<file path="src/rtl/pipe_ctrl_unit_if.sv">
// ---------------------------------------------------------------------------
// pipe_ctrl_unit_if
// Bundles the instruction/control signals exchanged between the pipeline
// controller and the surrounding datapath.
//   master : datapath side; drives inst/eq/hold, receives the control outputs
//   slave  : controller side; receives inst/eq/hold, drives the control outputs
// Signals:
//   inst, eq, hold                          ID instruction, rs==rt, freeze
//   EX_alusrc, EX_regdst, EX_aluop          ID/EX stage controls
//   M_mem_read, M_mem_write                 EX/MEM stage controls
//   WB_reg_write, WB_mem_to_reg             MEM/WB stage controls
//   pc_write, ifid_write, flush, jump,
//   branch_taken, stall                     combinational pipeline steering
// ---------------------------------------------------------------------------
interface pipe_ctrl_unit_if #(
   parameter int ALUOP_W = 3
);
   logic [31:0]        inst;
   logic               eq;
   logic               hold;
   logic               EX_alusrc;
   logic               EX_regdst;
   logic [ALUOP_W-1:0] EX_aluop;
   logic               M_mem_read;
   logic               M_mem_write;
   logic               WB_reg_write;
   logic               WB_mem_to_reg;
   logic               pc_write;
   logic               ifid_write;
   logic               flush;
   logic               jump;
   logic               branch_taken;
   logic               stall;

   modport master (
      output inst, eq, hold,
      input  EX_alusrc, EX_regdst, EX_aluop, M_mem_read, M_mem_write,
             WB_reg_write, WB_mem_to_reg, pc_write, ifid_write, flush,
             jump, branch_taken, stall
   );

   modport slave (
      input  inst, eq, hold,
      output EX_alusrc, EX_regdst, EX_aluop, M_mem_read, M_mem_write,
             WB_reg_write, WB_mem_to_reg, pc_write, ifid_write, flush,
             jump, branch_taken, stall
   );
endinterface

</file>
<file path="src/rtl/pipe_ctrl_unit.sv">
// ---------------------------------------------------------------------------
// pipe_ctrl_unit
// Pipelined MIPS control unit: decodes the ID-stage instruction, carries its
// controls through ID/EX, EX/MEM and MEM/WB, inserts LOAD_STALL bubbles on a
// load-use hazard, resolves beq/bne/j in ID (flushing IF/ID when taken) and
// freezes everything while hold is high.
// Ports:
//   clk  - rising-edge clock
//   rst  - synchronous active-high reset
//   bus  - pipe_ctrl_unit_if.slave (inst/eq/hold in, stage controls and
//          steering signals out)
// Parameters:
//   LOAD_STALL - bubbles per load-use hazard (1..3)
//   ALUOP_W    - ALU op width; R-type aluop = inst[ALUOP_W-1:0]
// ---------------------------------------------------------------------------
module pipe_ctrl_unit #(
   parameter int LOAD_STALL = 1,
   parameter int ALUOP_W    = 3
) (
   input  logic            clk,
   input  logic            rst,
   pipe_ctrl_unit_if.slave bus
);
   localparam logic [5:0] OP_RTYPE = 6'b000000;
   localparam logic [5:0] OP_LW    = 6'b100011;
   localparam logic [5:0] OP_SW    = 6'b101011;
   localparam logic [5:0] OP_ADDI  = 6'b001000;
   localparam logic [5:0] OP_BEQ   = 6'b000100;
   localparam logic [5:0] OP_BNE   = 6'b000101;
   localparam logic [5:0] OP_J     = 6'b000010;

   localparam logic [ALUOP_W-1:0] ALU_ADD = ALUOP_W'(3'b010);
   // Hazard cycle itself is the first bubble, so STALL covers LOAD_STALL-1.
   localparam logic [1:0] STALL_INIT = 2'(LOAD_STALL - 2);

   typedef enum logic {ST_RUN, ST_STALL} state_t;

   state_t             r_state;
   logic [1:0]         r_cnt;

   // ID/EX
   logic               r_ex_alusrc;
   logic               r_ex_regdst;
   logic [ALUOP_W-1:0] r_ex_aluop;
   logic               r_ex_mem_read;
   logic               r_ex_mem_write;
   logic               r_ex_reg_write;
   logic               r_ex_mem_to_reg;
   logic [4:0]         r_ex_rt;
   // EX/MEM
   logic               r_m_mem_read;
   logic               r_m_mem_write;
   logic               r_m_reg_write;
   logic               r_m_mem_to_reg;
   // MEM/WB
   logic               r_wb_reg_write;
   logic               r_wb_mem_to_reg;

   logic [5:0]         w_op;
   logic [4:0]         w_rs;
   logic [4:0]         w_rt;

   logic               w_dec_alusrc;
   logic               w_dec_regdst;
   logic [ALUOP_W-1:0] w_dec_aluop;
   logic               w_dec_mem_read;
   logic               w_dec_mem_write;
   logic               w_dec_reg_write;
   logic               w_dec_mem_to_reg;
   logic               w_use_rs;
   logic               w_use_rt;
   logic               w_is_beq;
   logic               w_is_bne;
   logic               w_is_j;

   logic               w_hazard;
   logic               w_taken;
   logic               w_stall;
   logic               w_pc_write;
   logic               w_ifid_write;
   logic               w_flush;
   logic               w_jump;
   logic               w_branch_taken;

   assign w_op = bus.inst[31:26];
   assign w_rs = bus.inst[25:21];
   assign w_rt = bus.inst[20:16];

   // Instruction decode, including which source registers are actually read.
   always_comb begin
      w_dec_alusrc     = 1'b0;
      w_dec_regdst     = 1'b0;
      w_dec_aluop      = '0;
      w_dec_mem_read   = 1'b0;
      w_dec_mem_write  = 1'b0;
      w_dec_reg_write  = 1'b0;
      w_dec_mem_to_reg = 1'b0;
      w_use_rs         = 1'b0;
      w_use_rt         = 1'b0;
      w_is_beq         = 1'b0;
      w_is_bne         = 1'b0;
      w_is_j           = 1'b0;
      case (w_op)
         OP_RTYPE: begin
            // An all-zero word is the canonical nop and drives nothing.
            if (bus.inst != 32'd0) begin
               w_dec_regdst    = 1'b1;
               w_dec_reg_write = 1'b1;
               w_dec_aluop     = bus.inst[ALUOP_W-1:0];
               w_use_rs        = 1'b1;
               w_use_rt        = 1'b1;
            end
         end
         OP_LW: begin
            w_dec_alusrc     = 1'b1;
            w_dec_aluop      = ALU_ADD;
            w_dec_mem_read   = 1'b1;
            w_dec_reg_write  = 1'b1;
            w_dec_mem_to_reg = 1'b1;
            w_use_rs         = 1'b1;
         end
         OP_SW: begin
            w_dec_alusrc    = 1'b1;
            w_dec_aluop     = ALU_ADD;
            w_dec_mem_write = 1'b1;
            w_use_rs        = 1'b1;
            w_use_rt        = 1'b1;
         end
         OP_ADDI: begin
            w_dec_alusrc    = 1'b1;
            w_dec_aluop     = ALU_ADD;
            w_dec_reg_write = 1'b1;
            w_use_rs        = 1'b1;
         end
         OP_BEQ: begin
            w_is_beq = 1'b1;
            w_use_rs = 1'b1;
            w_use_rt = 1'b1;
         end
         OP_BNE: begin
            w_is_bne = 1'b1;
            w_use_rs = 1'b1;
            w_use_rt = 1'b1;
         end
         OP_J: begin
            w_is_j = 1'b1;
         end
         default: ;
      endcase
   end

   // $0 never carries a real dependency, so a load into $0 cannot hazard.
   assign w_hazard = r_ex_mem_read && (r_ex_rt != 5'd0) &&
                     ((w_use_rs && (r_ex_rt == w_rs)) ||
                      (w_use_rt && (r_ex_rt == w_rt)));

   assign w_taken = (w_is_beq && bus.eq) || (w_is_bne && !bus.eq) || w_is_j;

   // Pipeline steering. hold silences everything; a bubble cycle blocks
   // fetch and suppresses any branch/jump still waiting in ID.
   always_comb begin
      w_stall        = 1'b0;
      w_pc_write     = 1'b0;
      w_ifid_write   = 1'b0;
      w_flush        = 1'b0;
      w_jump         = 1'b0;
      w_branch_taken = 1'b0;
      if (!bus.hold) begin
         if ((r_state == ST_STALL) || w_hazard) begin
            w_stall = 1'b1;
         end else begin
            w_pc_write     = 1'b1;
            w_ifid_write   = 1'b1;
            w_flush        = w_taken;
            w_branch_taken = w_taken;
            w_jump         = w_is_j;
         end
      end
   end

   always_ff @(posedge clk) begin
      if (rst) begin
         r_state         <= ST_RUN;
         r_cnt           <= 2'd0;
         r_ex_alusrc     <= 1'b0;
         r_ex_regdst     <= 1'b0;
         r_ex_aluop      <= '0;
         r_ex_mem_read   <= 1'b0;
         r_ex_mem_write  <= 1'b0;
         r_ex_reg_write  <= 1'b0;
         r_ex_mem_to_reg <= 1'b0;
         r_ex_rt         <= 5'd0;
         r_m_mem_read    <= 1'b0;
         r_m_mem_write   <= 1'b0;
         r_m_reg_write   <= 1'b0;
         r_m_mem_to_reg  <= 1'b0;
         r_wb_reg_write  <= 1'b0;
         r_wb_mem_to_reg <= 1'b0;
      end else if (!bus.hold) begin
         r_m_mem_read    <= r_ex_mem_read;
         r_m_mem_write   <= r_ex_mem_write;
         r_m_reg_write   <= r_ex_reg_write;
         r_m_mem_to_reg  <= r_ex_mem_to_reg;
         r_wb_reg_write  <= r_m_reg_write;
         r_wb_mem_to_reg <= r_m_mem_to_reg;

         if (w_stall) begin
            r_ex_alusrc     <= 1'b0;
            r_ex_regdst     <= 1'b0;
            r_ex_aluop      <= '0;
            r_ex_mem_read   <= 1'b0;
            r_ex_mem_write  <= 1'b0;
            r_ex_reg_write  <= 1'b0;
            r_ex_mem_to_reg <= 1'b0;
            r_ex_rt         <= 5'd0;
         end else begin
            r_ex_alusrc     <= w_dec_alusrc;
            r_ex_regdst     <= w_dec_regdst;
            r_ex_aluop      <= w_dec_aluop;
            r_ex_mem_read   <= w_dec_mem_read;
            r_ex_mem_write  <= w_dec_mem_write;
            r_ex_reg_write  <= w_dec_reg_write;
            r_ex_mem_to_reg <= w_dec_mem_to_reg;
            r_ex_rt         <= w_rt;
         end

         case (r_state)
            ST_RUN: begin
               if (w_hazard && (LOAD_STALL > 1)) begin
                  r_state <= ST_STALL;
                  r_cnt   <= STALL_INIT;
               end
            end
            ST_STALL: begin
               if (r_cnt == 2'd0) begin
                  r_state <= ST_RUN;
               end else begin
                  r_cnt <= r_cnt - 2'd1;
               end
            end
            default: r_state <= ST_RUN;
         endcase
      end
   end

   assign bus.EX_alusrc     = r_ex_alusrc;
   assign bus.EX_regdst     = r_ex_regdst;
   assign bus.EX_aluop      = r_ex_aluop;
   assign bus.M_mem_read    = r_m_mem_read;
   assign bus.M_mem_write   = r_m_mem_write;
   assign bus.WB_reg_write  = r_wb_reg_write;
   assign bus.WB_mem_to_reg = r_wb_mem_to_reg;
   assign bus.pc_write      = w_pc_write;
   assign bus.ifid_write    = w_ifid_write;
   assign bus.flush         = w_flush;
   assign bus.jump          = w_jump;
   assign bus.branch_taken  = w_branch_taken;
   assign bus.stall         = w_stall;
endmodule

</file>
<file path="src/flat_wrapper.sv">
// flat-port wrapper written by rule: the top's interface ports become plain ports
module pipe_ctrl_unit_flat 
#(
   parameter int LOAD_STALL = 1,
   parameter int ALUOP_W    = 3
)
  (clk, rst, bus_inst, bus_eq, bus_hold, bus_EX_alusrc, bus_EX_regdst, bus_EX_aluop, bus_M_mem_read, bus_M_mem_write, bus_WB_reg_write, bus_WB_mem_to_reg, bus_pc_write, bus_ifid_write, bus_flush, bus_jump, bus_branch_taken, bus_stall);
  pipe_ctrl_unit_if #(.ALUOP_W(ALUOP_W)) bus_i ();
  input  logic clk;
  input  logic rst;
  input wire logic [$bits(bus_i.inst)-1:0] bus_inst;
  input wire logic [$bits(bus_i.eq)-1:0] bus_eq;
  input wire logic [$bits(bus_i.hold)-1:0] bus_hold;
  output wire logic [$bits(bus_i.EX_alusrc)-1:0] bus_EX_alusrc;
  output wire logic [$bits(bus_i.EX_regdst)-1:0] bus_EX_regdst;
  output wire logic [$bits(bus_i.EX_aluop)-1:0] bus_EX_aluop;
  output wire logic [$bits(bus_i.M_mem_read)-1:0] bus_M_mem_read;
  output wire logic [$bits(bus_i.M_mem_write)-1:0] bus_M_mem_write;
  output wire logic [$bits(bus_i.WB_reg_write)-1:0] bus_WB_reg_write;
  output wire logic [$bits(bus_i.WB_mem_to_reg)-1:0] bus_WB_mem_to_reg;
  output wire logic [$bits(bus_i.pc_write)-1:0] bus_pc_write;
  output wire logic [$bits(bus_i.ifid_write)-1:0] bus_ifid_write;
  output wire logic [$bits(bus_i.flush)-1:0] bus_flush;
  output wire logic [$bits(bus_i.jump)-1:0] bus_jump;
  output wire logic [$bits(bus_i.branch_taken)-1:0] bus_branch_taken;
  output wire logic [$bits(bus_i.stall)-1:0] bus_stall;
  assign bus_i.inst = bus_inst;
  assign bus_i.eq = bus_eq;
  assign bus_i.hold = bus_hold;
  assign bus_EX_alusrc = bus_i.EX_alusrc;
  assign bus_EX_regdst = bus_i.EX_regdst;
  assign bus_EX_aluop = bus_i.EX_aluop;
  assign bus_M_mem_read = bus_i.M_mem_read;
  assign bus_M_mem_write = bus_i.M_mem_write;
  assign bus_WB_reg_write = bus_i.WB_reg_write;
  assign bus_WB_mem_to_reg = bus_i.WB_mem_to_reg;
  assign bus_pc_write = bus_i.pc_write;
  assign bus_ifid_write = bus_i.ifid_write;
  assign bus_flush = bus_i.flush;
  assign bus_jump = bus_i.jump;
  assign bus_branch_taken = bus_i.branch_taken;
  assign bus_stall = bus_i.stall;
  pipe_ctrl_unit #(.LOAD_STALL(LOAD_STALL), .ALUOP_W(ALUOP_W)) u_core (.clk(clk), .rst(rst), .bus(bus_i));
endmodule
</file>
<file path="config.mk">
export PLATFORM = ihp-sg13g2
export DESIGN_NAME = pipe_ctrl_unit_flat
export DESIGN_NICKNAME = d
export VERILOG_FILES = /design/src/rtl/pipe_ctrl_unit_if.sv /design/src/rtl/pipe_ctrl_unit.sv /design/src/flat_wrapper.sv
export SDC_FILE = /design/constraint.sdc
export NUM_CORES = 1
export LEC_CHECK = 0
export ABC_AREA = 1
export ABC_CLOCK_PERIOD_IN_PS = 2600
export CAP_MARGIN = 10
export CORE_AREA = 20 20 83 86
export CTS_BUF_LIST = sg13g2_buf_8
export CTS_CLUSTER_SIZE = 6
export DETAILED_ROUTE_END_ITERATION = 16
export DIE_AREA = 0 0 103 106
export DONT_BUFFER_PORTS = 1
export PLACE_DENSITY = 0.82
export SETUP_SLACK_MARGIN = 0.2
export SLEW_MARGIN = 20
export SYNTH_ARGS = -nofsm -noshare
export SYNTH_HDL_FRONTEND = slang
export SYNTH_SLANG_ARGS = --single-unit
</file>
<file path="constraint.sdc">
create_clock -name clk -period 2.6 [get_ports clk]
set_input_delay 0.26 -clock clk [delete_from_list [all_inputs] [get_ports clk]]
set_output_delay 0.26 -clock clk [all_outputs]
set_load 0.005 [all_outputs]
</file>
==> results of run 1 <==
[critical path, stage by stage, from the launching register on]
cell	delay, ns
dfrbpq_1	0.23
xor2_1	0.14
nor2_1	0.05
nor2b_2	0.09
a21oi_1	0.09
nor2b_2	0.06
a21oi_1	0.11
nand2_1	0.10
a21oi_1	0.15
[report_power, final]
part | switching [mW] | total [mW] | internal [mW]
registers | 0.00557 | 0.453 | 0.448
logic | 0.0222 | 0.0392 | 0.0170
clock network | 0.0881 | 0.233 | 0.145
[worst max path at each step]
stage	from	endpoint	slack, ns
6_report	u_core.r_ex_rt[1]	bus_flush	1.18
5_1_grt	u_core.r_ex_rt[1]	bus_flush	1.06
4_1_cts	u_core.r_ex_rt[1]	bus_flush	1.18
3_5_place_dp	bus_inst[23]	bus_flush	1.25
3_3_place_gp	bus_inst[23]	bus_flush	1.30
2_1_floorplan	bus_inst[17]	bus_flush	1.32
[synthesized netlist by cell type]
cell      instances
nor2b_1           2
nor2b_2           2
nor3_2            2
a21oi_1          24
nand3b_1          1
nor2_1           22
nand3_1           3
xnor2_1           3
tiehi             1
dfrbpq_1         21
nand2b_1          3
buf_2             1
inv_1            20
nand2_2           3
nor3_1            6
nand4_1          15
a21oi_2           1
o21ai_1           6
buf_4             1
buf_1             5
nand2_1          26
xor2_1            7
and2_1            1
inv_2             2
and3_1            1
nor2_2            2
buf_8             1
[final cells by class]
class | instances | area [um2]
multi-input combinational | 130 | 1217
fill | 185 | 1081
sequential | 21 | 1029
tie | 21 | 152.4
inverter | 22 | 123.4
clock buffer | 5 | 117.9
timing repair buffer | 5 | 36.29
clock inverter | 3 | 16.33
[logic make-up (layout without fill, tap and decap cells)]
group	Yosys count	after routing	synth area share (%)
DFF	21	21	41.81
xor gates and xnor gates	10	10	5.900
other	1	21	0.2950
AOI/OAI and AO/OA	31	31	11.65
and+or+nand+nor	89	89	31.93
buffers and inverters	30	35	8.407
[routing by layer]
layer | routed length [um] | global-route usage, % | vias up
Metal1 | - | - | 643
Metal2 | 2832 | 19.54 | 555
Metal3 | 2073 | 9.908 | 39
Metal4 | 136 | 0.1379 | 0
Metal5 | 0 | 0 | -
[per-stage QoR]
stage | std cells | setup WS [ns] | hold WS, ns
2_1_floorplan | 202 | 1.320 | 0.2643
3_3_place_gp | 199 | 1.301 | 0.2765
3_5_place_dp | 199 | 1.248 | 0.2838
4_1_cts | 207 | 1.180 | 0.1713
5_1_grt | 207 | 1.063 | 0.1652
6_report | 207 | 1.182 | 0.1678
==> impl_summary.txt, run 1 <==
----------------------------------------------------
[Route]
  Mean number of vias per cell ... 5.976
  Number of DRC violations after detailed routing ... 0
  Number of detailed-route iterations in the first pass ... 4
  Sum of routed wire length over all layers ... 5.041 mm
  Via count ... 1237
  Routed wirelength normalized by instance count ... 24.35 um
  Count of antenna-violating nets left after detailed routing ... 0
  Starting DRT DRC Count ... 114

[Finish]
  Most frequent cells in the layout ... nand2_1, a21oi_1, inv_1
  Largest register FFs ... 5
  Proportion of layout cells with a drive suffix above 1 ... 8.213%
  Biggest register ... u_core.r_ex_rt
  Synthesis-to-finish area growth ... 9.440%
  Final #Nets ... 242
  Most common library cell in the layout ignoring fill and taps ... nand2_1
  Number of diodes added for antenna fixing ... 0
  Share of the core filled with cells ... 71.35%
  Post-Layout Inst Area ... 2693 um2

[Job]
  Max Cap Violations ... 0

[Timing]
  Total setup violations reported at the end of the flow ... 0
  RSZ-0062 raised after global routing ... no
  Total count of hold-check failures in the final report ... 0
  Max-fanout violation count ... 0
  Timing-limited maximum frequency ... 0.7054 GHz
  Final min period ... 1.418 ns
  Slew HR ... 93.97%
  Transition at the pin with the smallest max-transition slack ... 0.1513 ns
  Part of the cycle the worst path needs ... 54.53%
  Maximum clock skew at final layout ... 0.003413 ns
  Setup_tns ... 0 ns
  Final slew viol count ... 0

[Setup path]
  Critical path peak fanout ... 4
  Reg-to-reg critical path startpoint ... u_core.r_ex_rt[0]
  Cells on worst reg2reg path ... 9
  Endpoint of the worst register-to-register path ... u_core.r_ex_rt[0]
  CP Data Arrival Time ... 1.16 ns
  Worst Setup End Kind ... primary output
  CP Class ... flop to primary output
  Worst Path Required ... 2.34 ns
  Sort of element at the start of the critical path ... flop
  Setup slack of the worst register-to-register path ... 1.30 ns

[Placed design]
  Detailed placement HPWL ... 4.122 mm
  Quantity of I/O buffers inserted on ports ... 0
  Placer congestion estimate ... 0.5360
  Total placed instance area ... 2558 um2

[Floorplan]
  Core footprint ... 3774 um2
  Floorplan row count ... 16
  Number of well taps ... 0
  Number of placed I/O pins ... 51
  Vert. Die Dim ... 106 um
  Starting density of the core ... 65.19%
  DIE AREA ... 10920 um2
  Horizontal extent of the die ... 103 um

[Clock tree]
  Clk buf depth ... 2
  Count of clock tree sinks ... 21
  Clk pin slew, worst setup/hold paths ... 0.03 ns
  Number of levels the H-tree was split into ... 2
  Clock latency of the later-clocked register in the worst-skew pair ... 0.14 ns
  Number of hold buffers added after cts ... 0
  Total clock buffers created by CTS ... 5
  Postcts setup bufs ... 0
  Root Buffer Master ... buf_8
  Clock tree from TritonCTS ... done
  Total of cells resized after clock tree synthesis ... 0

[Power and ir drop]
  Post-layout total power ... 0.7260 mW
  Power density over cell area ... 269.6 nW/um2
  Leakage power ... 78.13 nW
  Worst-case vdd ir drop ... 0.001940 V

[Hold path]
  Hold Path Origin ... rst
  Instance count along the most critical hold path ... 1
  Sink of the worst hold path ... u_core.r_ex_mem_write
  Class of the worst hold path ... primary input to flop

[GRT]
  Number of antenna violations at the first check in global routing ... 0
  Pin count of the biggest net entering global routing ... 23
  Residual overflow from global routing ... 0
  Global-route wire length before repair ... 8.251 mm
  Vias in the first global route ... 1276
  Overall track demand over capacity in global routing ... 7.022%

[Logic synthesis]
  Average cell area after synthesis ... 13.52 um2
  Sequential share of the synthesized area ... 41.81%
  Total of warnings raised by yosys ... 1
  Synth area leader ... dfrbpq_1
  Number of cells produced by synthesis ... 182
  Top post-synthesis cells by area ... dfrbpq_1, a21oi_1, nand2_1
  Proportion of netlist area held by the largest area contributor ... 41.81%
  Register bit count reported by yosys ... 21
  Number of library cell types mapped by synthesis ... 27
  Netlist Area Pre-Place ... 2460 um2

[Run status]
  Result of the run ... finished, final reports clean

----------------------------------------------------
Power figures use the tool's default switching activity.
==> inputs of run 2 (changes only) <==
ABC_AREA = 0   (was 1)
ABC_CLOCK_PERIOD_IN_PS = 1300   (was 2600)
CORE_AREA = default   (was 20 20 83 86)
CORE_MARGIN = 20   (was default)
CORE_UTILIZATION = 57   (was default)
DIE_AREA = default   (was 0 0 103 106)
PLACE_DENSITY = 0.78   (was 0.82)
clock period = 1.3 ns   (was 2.6 ns; I/O delays follow)
==> run 2 against run 1 <==
Net effect:
- the run now ends with setup timing unresolved
- design area up 1.5%
- critical endpoint is now bus_stall
- synthesized cell count shrank 15%
- hold slack lost 0.13 ns
- flip-flop and latch count unchanged
- wire length decreased by 0.30%
- clock-buffer cell count unchanged
- critical path type unchanged
- largest cell class unchanged
==> impl_summary.txt, run 2 <==
----------------------------------------------------
[Clock tree]
  Clock latency of the later-clocked register in the worst-skew pair ... 0.14 ns (about the same)
  Number of hold buffers added after cts ... 0 (unchanged)
  Number of levels the H-tree was split into ... 2 (unchanged)
  Count of clock tree sinks ... 21 (unchanged)
  Clock tree from TritonCTS ... done
  Root Buffer Master ... buf_8
  Total clock buffers created by CTS ... 5 (unchanged)
  Clk buf depth ... 2 (unchanged)
  Clk pin slew, worst setup/hold paths ... 0.03 ns (about the same)

[Floorplan]
  Horizontal extent of the die ... 104.0 um (+1.0%)
  Core footprint ... 3861 um2 (+2.3%)
  DIE AREA ... 10820 um2 (-0.88%)
  Vert. Die Dim ... 104.0 um (-1.9%)
  Starting density of the core ... 60.53% (-4.7 points)
  Number of placed I/O pins ... 51 (unchanged)
  Number of well taps ... 0 (unchanged)
  Floorplan row count ... 16 (unchanged)

[Route]
  Number of DRC violations after detailed routing ... 0 (unchanged)
  Routed wirelength normalized by instance count ... 26.18 um (+7.5%)
  Sum of routed wire length over all layers ... 5.026 mm (-0.30%)
  Routed Metal3 length ... 2.222 mm (+7.2%)
  Via count ... 1141 (-7.8%)
  Top layer in use ... Metal4
  Routed length on Metal2 ... 2.639 mm (-6.8%)
  Mean number of vias per cell ... 5.943 (-0.55%)
  Count of antenna-violating nets left after detailed routing ... 0 (unchanged)
  Number of detailed-route iterations in the first pass ... 4 (unchanged)
  Routed wl Metal4 ... 165 um (+21%)
  Starting DRT DRC Count ... 125 (+9.6%)

[Finish]
  Synthesis-to-finish area growth ... 16.93%
  Number of diodes added for antenna fixing ... 0 (unchanged)
  Share of the core filled with cells ... 70.77% (-0.58 points)
  Most frequent cells in the layout ... nand2_1, tiehi, o21ai_1
  Largest register FFs ... 5 (unchanged)
  Proportion of layout cells with a drive suffix above 1 ... 11.46% (+3.2 points)
  Post-layout instance count excluding filler cells ... 192 (-7.2%)
  Biggest register ... u_core.r_ex_rt
  Most common library cell in the layout ignoring fill and taps ... nand2_1
  Final #Nets ... 227 (-6.2%)

[GRT]
  Pin count of the biggest net entering global routing ... 14 (-39%)
  Residual overflow from global routing ... 0 (unchanged)
  Global-route wire length before repair ... 7.855 mm (-4.8%)
  Vias in the first global route ... 1150 (-9.9%)
  Number of antenna violations at the first check in global routing ... 0 (unchanged)
  Overall track demand over capacity in global routing ... 6.733% (-0.29 points)

[Timing]
  Final Hold Slack ... 0.04168 ns (-0.1261 ns)
  Fin worst setup slack ... -0.01855 ns (-1.201 ns)
  Max-fanout violation count ... 0 (unchanged)
  Transition at the pin with the smallest max-transition slack ... 0.3163 ns (+0.1651 ns)
  Maximum clock skew at final layout ... 0.005049 ns (+0.001635 ns)
  Setup_tns ... -0.01855 ns (-0.01855 ns)
  RSZ-0062 raised after global routing ... yes
  Part of the cycle the worst path needs ... 101.4%
  Final min period ... 1.319 ns
  Timing-limited maximum frequency ... 0.7584 GHz
  Final slew viol count ... 0 (unchanged)
  Total setup violations reported at the end of the flow ... 1 (+1)
  Slew HR ... 87.38% (-6.6 points)
  Total count of hold-check failures in the final report ... 0 (unchanged)

[Run status]
  Result of the run ... complete, but fails checks
  Violated checks ... setup timing

[Logic synthesis]
  Proportion of netlist area held by the largest area contributor ... 44.02% (+2.2 points)
  Register bit count reported by yosys ... 21 (unchanged)
  Synth area leader ... dfrbpq_1
  XOR/XNOR Fraction of Synth Area ... 6.833% (+0.93 points)
  Total of warnings raised by yosys ... 1 (unchanged)
  Most instantiated flip-flop cell in the synthesis netlist ... dfrbpq_1
  Number of cells produced by synthesis ... 154 (-15%)
  Sequential share of the synthesized area ... 44.02% (+2.2 points)
  Largest family of logic cells by synthesized area ... simple AND/OR/NAND/NOR gates
  Simple-gate area share of the yosys netlist ... 32.84% (+0.91 points)
  Synthesized-area fraction occupied by ao, oa, aoi and oai cells ... 12.26% (+0.61 points)
  Top post-synthesis cells by area ... dfrbpq_1, nand2_1, o21ai_1
  Library cell with the highest instance count after synthesis ... nand2_1
  Share of synthesized area spent on multiplexers ... 0% (unchanged)
  Number of library cell types mapped by synthesis ... 28 (+3.7%)
  Most numerous cell types in the synthesized netlist ... nand2_1, dfrbpq_1, o21ai_1, nand3_1
  Average cell area after synthesis ... 15.17 um2 (+12%)
  Netlist Area Pre-Place ... 2337 um2 (-5.0%)

[Setup path]
  Setup slack of the worst register-to-register path ... 0.10 ns (-1.20 ns)
  Worst Path Required ... 1.17 ns (-1.17 ns)
  Critical path peak fanout ... 4 (unchanged)
  Sort of element at the start of the critical path ... flop
  CP Class ... flop to primary output
  Worst Setup End Kind ... primary output
  CP Data Arrival Time ... 1.19 ns (+0.03 ns)

[Placed design]
  DP Cell Count ... 175 (-12%)
  Quantity of I/O buffers inserted on ports ... 0 (unchanged)
  Worst slack, placed ... 0.08556 ns (-1.163 ns)
  Detailed placement HPWL ... 4.117 mm (-0.13%)
  Placer congestion estimate ... 0.5985 (+12%)

[Power and ir drop]
  Clock share of power ... 32.3% (+0.2 points)
  Switching Share ... 15.70% (-0.27 points)
  Share of total power in combinational logic ... 5.6% (+0.2 points)
  Relative contribution of sequential cells to total power ... 62.1% (-0.3 points)
  Switching power ... 0.2266 mW (+95%)
  Power Internal ... 1.217 mW (+99%)
  Worst-case vdd ir drop ... 0.004124 V (+110%)
  Leakage power ... 83.49 nW (+6.9%)
  Power density over cell area ... 528.2 nW/um2 (+96%)

[Job]
  Max Cap Violations ... 0 (unchanged)

[Hold path]
  Class of the worst hold path ... primary input to flop

----------------------------------------------------
run 2: area by class of cell:
cell class	count	area, um2
clock inverter	3	16.33
sequential	21	1036
tie	21	152.4
inverter	5	27.22
multi-input combinational	121	1228
timing repair buffer	16	154.2
fill	186	1129
clock buffer	5	117.9
run 2: repair_timing:
action	in CTS	in global routing
pin swaps	12	8
setup buffers	4	5
gates resized for setup	7	1
setup endpoints to repair	19	19
run 2: stage by stage:
stage,power [mW],instance area (um2)
final,1.443,2732
after CTS,1.441,2691
after global placement,0.9736,2491
after global routing,1.486,2732
after floorplan,0.9672,2498
after detailed placement,0.9763,2491
run 2: path summary, 6_finish.rpt:
path / cells past startpoint / endpoint / from
min reg2reg: 2 / u_core.r_ex_mem_write / u_core.r_ex_mem_write
max: 8 / bus_stall / u_core.r_ex_rt[1]
max reg2reg: 9 / u_core.bus.EX_aluop[0] / u_core.r_ex_rt[1]
min: 1 / u_core.bus.M_mem_write / rst
run 2: critical path, stage by stage (launching register included):
cell      delay, ns
dfrbpq_2       0.19
buf_2          0.08
xor2_1         0.10
nor3_1         0.10
nand3_1        0.10
a21o_2         0.16
o21ai_1        0.09
buf_2          0.12
and2_1         0.11
run 2: metal layers:
metal,GRT usage [%],up-vias
Metal2,17.76,500
Metal3,10.16,28
Metal1,-,613
Metal4,0.04554,0
Metal5,0,-
run 2: power groups by stage:
stage	Clock [mW]	Sequential [mW]	Combinational [mW]
6_report	0.466	0.897	0.0801
3_5_place_dp	0	0.905	0.0713
2_1_floorplan	0	0.903	0.0641
5_1_grt	0.499	0.897	0.0903
3_3_place_gp	0	0.904	0.0693
4_1_cts	0.471	0.898	0.0731
run 2: logic make-up after synthesis:
kind of cell           Yosys count
other                            1
flip-flops                      21
XOR/XNOR                        11
AO/OA/AOI/OAI                   30
AND/OR/NAND/NOR                 80
buffers and inverters           11
==> inputs of run 3 (changes only) <==
==> constraint.sdc (replaced) <==
create_clock -name clk -period 1.3 [get_ports clk]
set_input_delay 0.195 -clock clk [delete_from_list [all_inputs] [get_ports clk]]
set_output_delay 0.195 -clock clk [all_outputs]
set_load 0.005 [all_outputs]
==> run 3 against run 2 <==
Net effect:
- the run still ends with setup timing unresolved
- combinational power up 2.6%
- final cell count unchanged
- largest cell class unchanged
- total power down 0.10%
- critical path depth down 1
- global-route usage up 0.15 points
- clock skew down 0.0012 ns
- first-iteration DRC count down 29%
- design area about the same
- core utilization about the same
==> impl_summary.txt, run 3 (synthesis results as in run 2) <==
----------------------------------------------------
[Run status]
  Result of the run ... complete, but fails checks
  Violated checks ... setup timing

[Hold path]
  Class of the worst hold path ... primary input to flop

[GRT]
  Global-route wire length before repair ... 7.956 mm (+1.3%)
  Number of antenna violations at the first check in global routing ... 0 (unchanged)
  Vias in the first global route ... 1154 (+0.35%)
  Residual overflow from global routing ... 0 (unchanged)
  Pin count of the biggest net entering global routing ... 14 (unchanged)
  Overall track demand over capacity in global routing ... 6.878% (+0.15 points)

[Timing]
  Part of the cycle the worst path needs ... 107.0% (+5.6 points)
  Setup_tns ... -0.2702 ns (-0.2517 ns)
  Maximum clock skew at final layout ... 0.003801 ns (-0.001248 ns)
  RSZ-0062 raised after global routing ... yes
  Total count of hold-check failures in the final report ... 0 (unchanged)
  Slew HR ... 87.80% (+0.42 points)
  Final min period ... 1.391 ns (+0.07243 ns)
  Total setup violations reported at the end of the flow ... 6 (+5)
  Max-fanout violation count ... 0 (unchanged)
  Fin worst setup slack ... -0.09098 ns (-0.07243 ns)
  Final slew viol count ... 0 (unchanged)
  Transition at the pin with the smallest max-transition slack ... 0.3059 ns (-0.01043 ns)
  Timing-limited maximum frequency ... 0.7189 GHz (-5.2%)

[Finish]
  Final #Nets ... 227 (unchanged)
  Most frequent cells in the layout ... nand2_1, tiehi, o21ai_1, dfrbpq_1, buf_1
  Largest register FFs ... 5 (unchanged)
  Proportion of layout cells with a drive suffix above 1 ... 10.42% (-1.0 points)
  Number of diodes added for antenna fixing ... 0 (unchanged)
  Most common library cell in the layout ignoring fill and taps ... nand2_1
  Biggest register ... u_core.r_ex_rt
  Synthesis-to-finish area growth ... 17.00% (about the same)

[Clock tree]
  Clock tree from TritonCTS ... done
  Root Buffer Master ... buf_8
  Count of clock tree sinks ... 21 (unchanged)
  Clk pin slew, worst setup/hold paths ... 0.03 ns (about the same)
  Total clock buffers created by CTS ... 5 (unchanged)
  Number of hold buffers added after cts ... 0 (unchanged)
  Clk buf depth ... 2 (unchanged)
  Number of levels the H-tree was split into ... 2 (unchanged)
  Clock latency of the later-clocked register in the worst-skew pair ... 0.14 ns (about the same)

[Placed design]
  Placer congestion estimate ... 0.6256 (+4.5%)
  Quantity of I/O buffers inserted on ports ... 0 (unchanged)
  Detailed placement HPWL ... 4.127 mm (+0.25%)
  Worst slack, placed ... -0.03702 ns (-0.1226 ns)

[Power and ir drop]
  Leakage power ... 79.34 nW (-5.0%)
  Worst-case vdd ir drop ... 0.007602 V (+84%)
  Power density over cell area ... 527.3 nW/um2 (-0.17%)

[Setup path]
  CP Class ... flop to primary output
  Critical path peak fanout ... 4 (unchanged)
  Worst Path Required ... 1.11 ns (-0.06 ns)
  Sort of element at the start of the critical path ... flop
  Cell chain of the critical path ... xnor2_1 -> nand4_1 -> or2_1 -> a21o_2 -> o21ai_1 -> buf_2 -> and2_1
  Setup slack of the worst register-to-register path ... 0.09 ns (about the same)
  Worst Setup End Kind ... primary output
  Highest-delay cell along the critical path ... dfrbpq_2
  Slowest cell delay on critical path ... 0.20 ns (about the same)
  CP Data Arrival Time ... 1.20 ns (about the same)

[Floorplan]
  Number of well taps ... 0 (unchanged)
  Starting density of the core ... 60.53% (unchanged)
  Horizontal extent of the die ... 104.0 um (unchanged)
  DIE AREA ... 10820 um2 (unchanged)
  Vert. Die Dim ... 104.0 um (unchanged)
  Number of placed I/O pins ... 51 (unchanged)
  Floorplan row count ... 16 (unchanged)
  Core footprint ... 3861 um2 (unchanged)

[Route]
  Number of detailed-route iterations in the first pass ... 4 (unchanged)
  Number of DRC violations after detailed routing ... 0 (unchanged)
  Sum of routed wire length over all layers ... 5.196 mm (+3.4%)
  Routed length on Metal2 ... 2.995 mm (+13%)
  Routed wirelength normalized by instance count ... 27.06 um (+3.4%)
  Starting DRT DRC Count ... 89 (-29%)
  Mean number of vias per cell ... 6.286 (+5.8%)
  Count of antenna-violating nets left after detailed routing ... 0 (unchanged)
  Routed wl Metal4 ... 256 um (+55%)
  Routed Metal3 length ... 1.944 mm (-13%)
  Via count ... 1207 (+5.8%)

[Job]
  Max Cap Violations ... 0 (unchanged)

----------------------------------------------------
==> run 3: cell types whose count changed in the layout (fill, tap and decap cells not counted) <==
cell,previous run,this run
buf_1,11,13
dfrbpq_1,17,18
nor3_1,7,6
nor3_2,0,1
buf_2,3,1
dfrbpq_2,4,3
==> run 3: layout make-up <==
| type | count | area [um2] |
|---|---|---|
| inverter | 5 | 27.22 |
| sequential | 21 | 1034 |
| timing repair buffer | 16 | 150.6 |
| tie | 21 | 152.4 |
| clock buffer | 5 | 117.9 |
| clock inverter | 3 | 16.33 |
| multi-input combinational | 121 | 1236 |
| fill | 197 | 1127 |
==> run 3: per-stage QoR <==
stage	hold slack (ns)	utilization, %	cells	area [um2]	power [mW]
detailed placement	0.2558	65.23	179	2518	0.9782
finish	0.1039	70.82	192	2734	1.442
floorplan	0.2626	-	174	2497	0.9670
CTS	0.1035	70.35	191	2716	1.444
global placement	0.2548	65.23	179	2518	0.9752
global route	0.1024	70.82	192	2734	1.481
==> run 3: final timing paths <==
kind | start | endpoint | cells after the start
min | rst | u_core.r_m_reg_write | 1
min reg2reg | u_core.bus.EX_alusrc | u_core.bus.EX_alusrc | 2
max | u_core.r_ex_rt[1] | bus_stall | 7
max reg2reg | u_core.r_ex_rt[1] | u_core.r_ex_rt[0] | 8
==> run 3: report_power, final <==
group	switching, mW	internal [mW]
combinational	0.0466	0.0356
sequential	0.00680	0.890
clock	0.173	0.290
total	0.226	1.22
==> run 3: layer usage <==
metal   track usage (%)  vias to the layer above  share of wire, %
Metal5                0                        -                 0
Metal4           0.4098                        0               4.9
Metal3            9.082                       47                37
Metal2            19.54                      546                58
Metal1                -                      614                 -
==> run 3: repair_timing <==
| action | CTS | global route |
|---|---|---|
| gates resized for setup | 5 | 2 |
| pin swaps | 11 | 2 |
| setup buffers | 4 | 1 |
| setup endpoints to repair | 19 | 19 |
| endpoints found under the hold margin | 0 | 0 |
==> run 3: critical path, delay by kind of cell (launching register included) <==
kind | cells | cell delay [ns]
xor+xnor | 1 | 0.10
buf+inv | 1 | 0.12
compound gates | 2 | 0.24
simple gates | 3 | 0.40
flops | 1 | 0.20
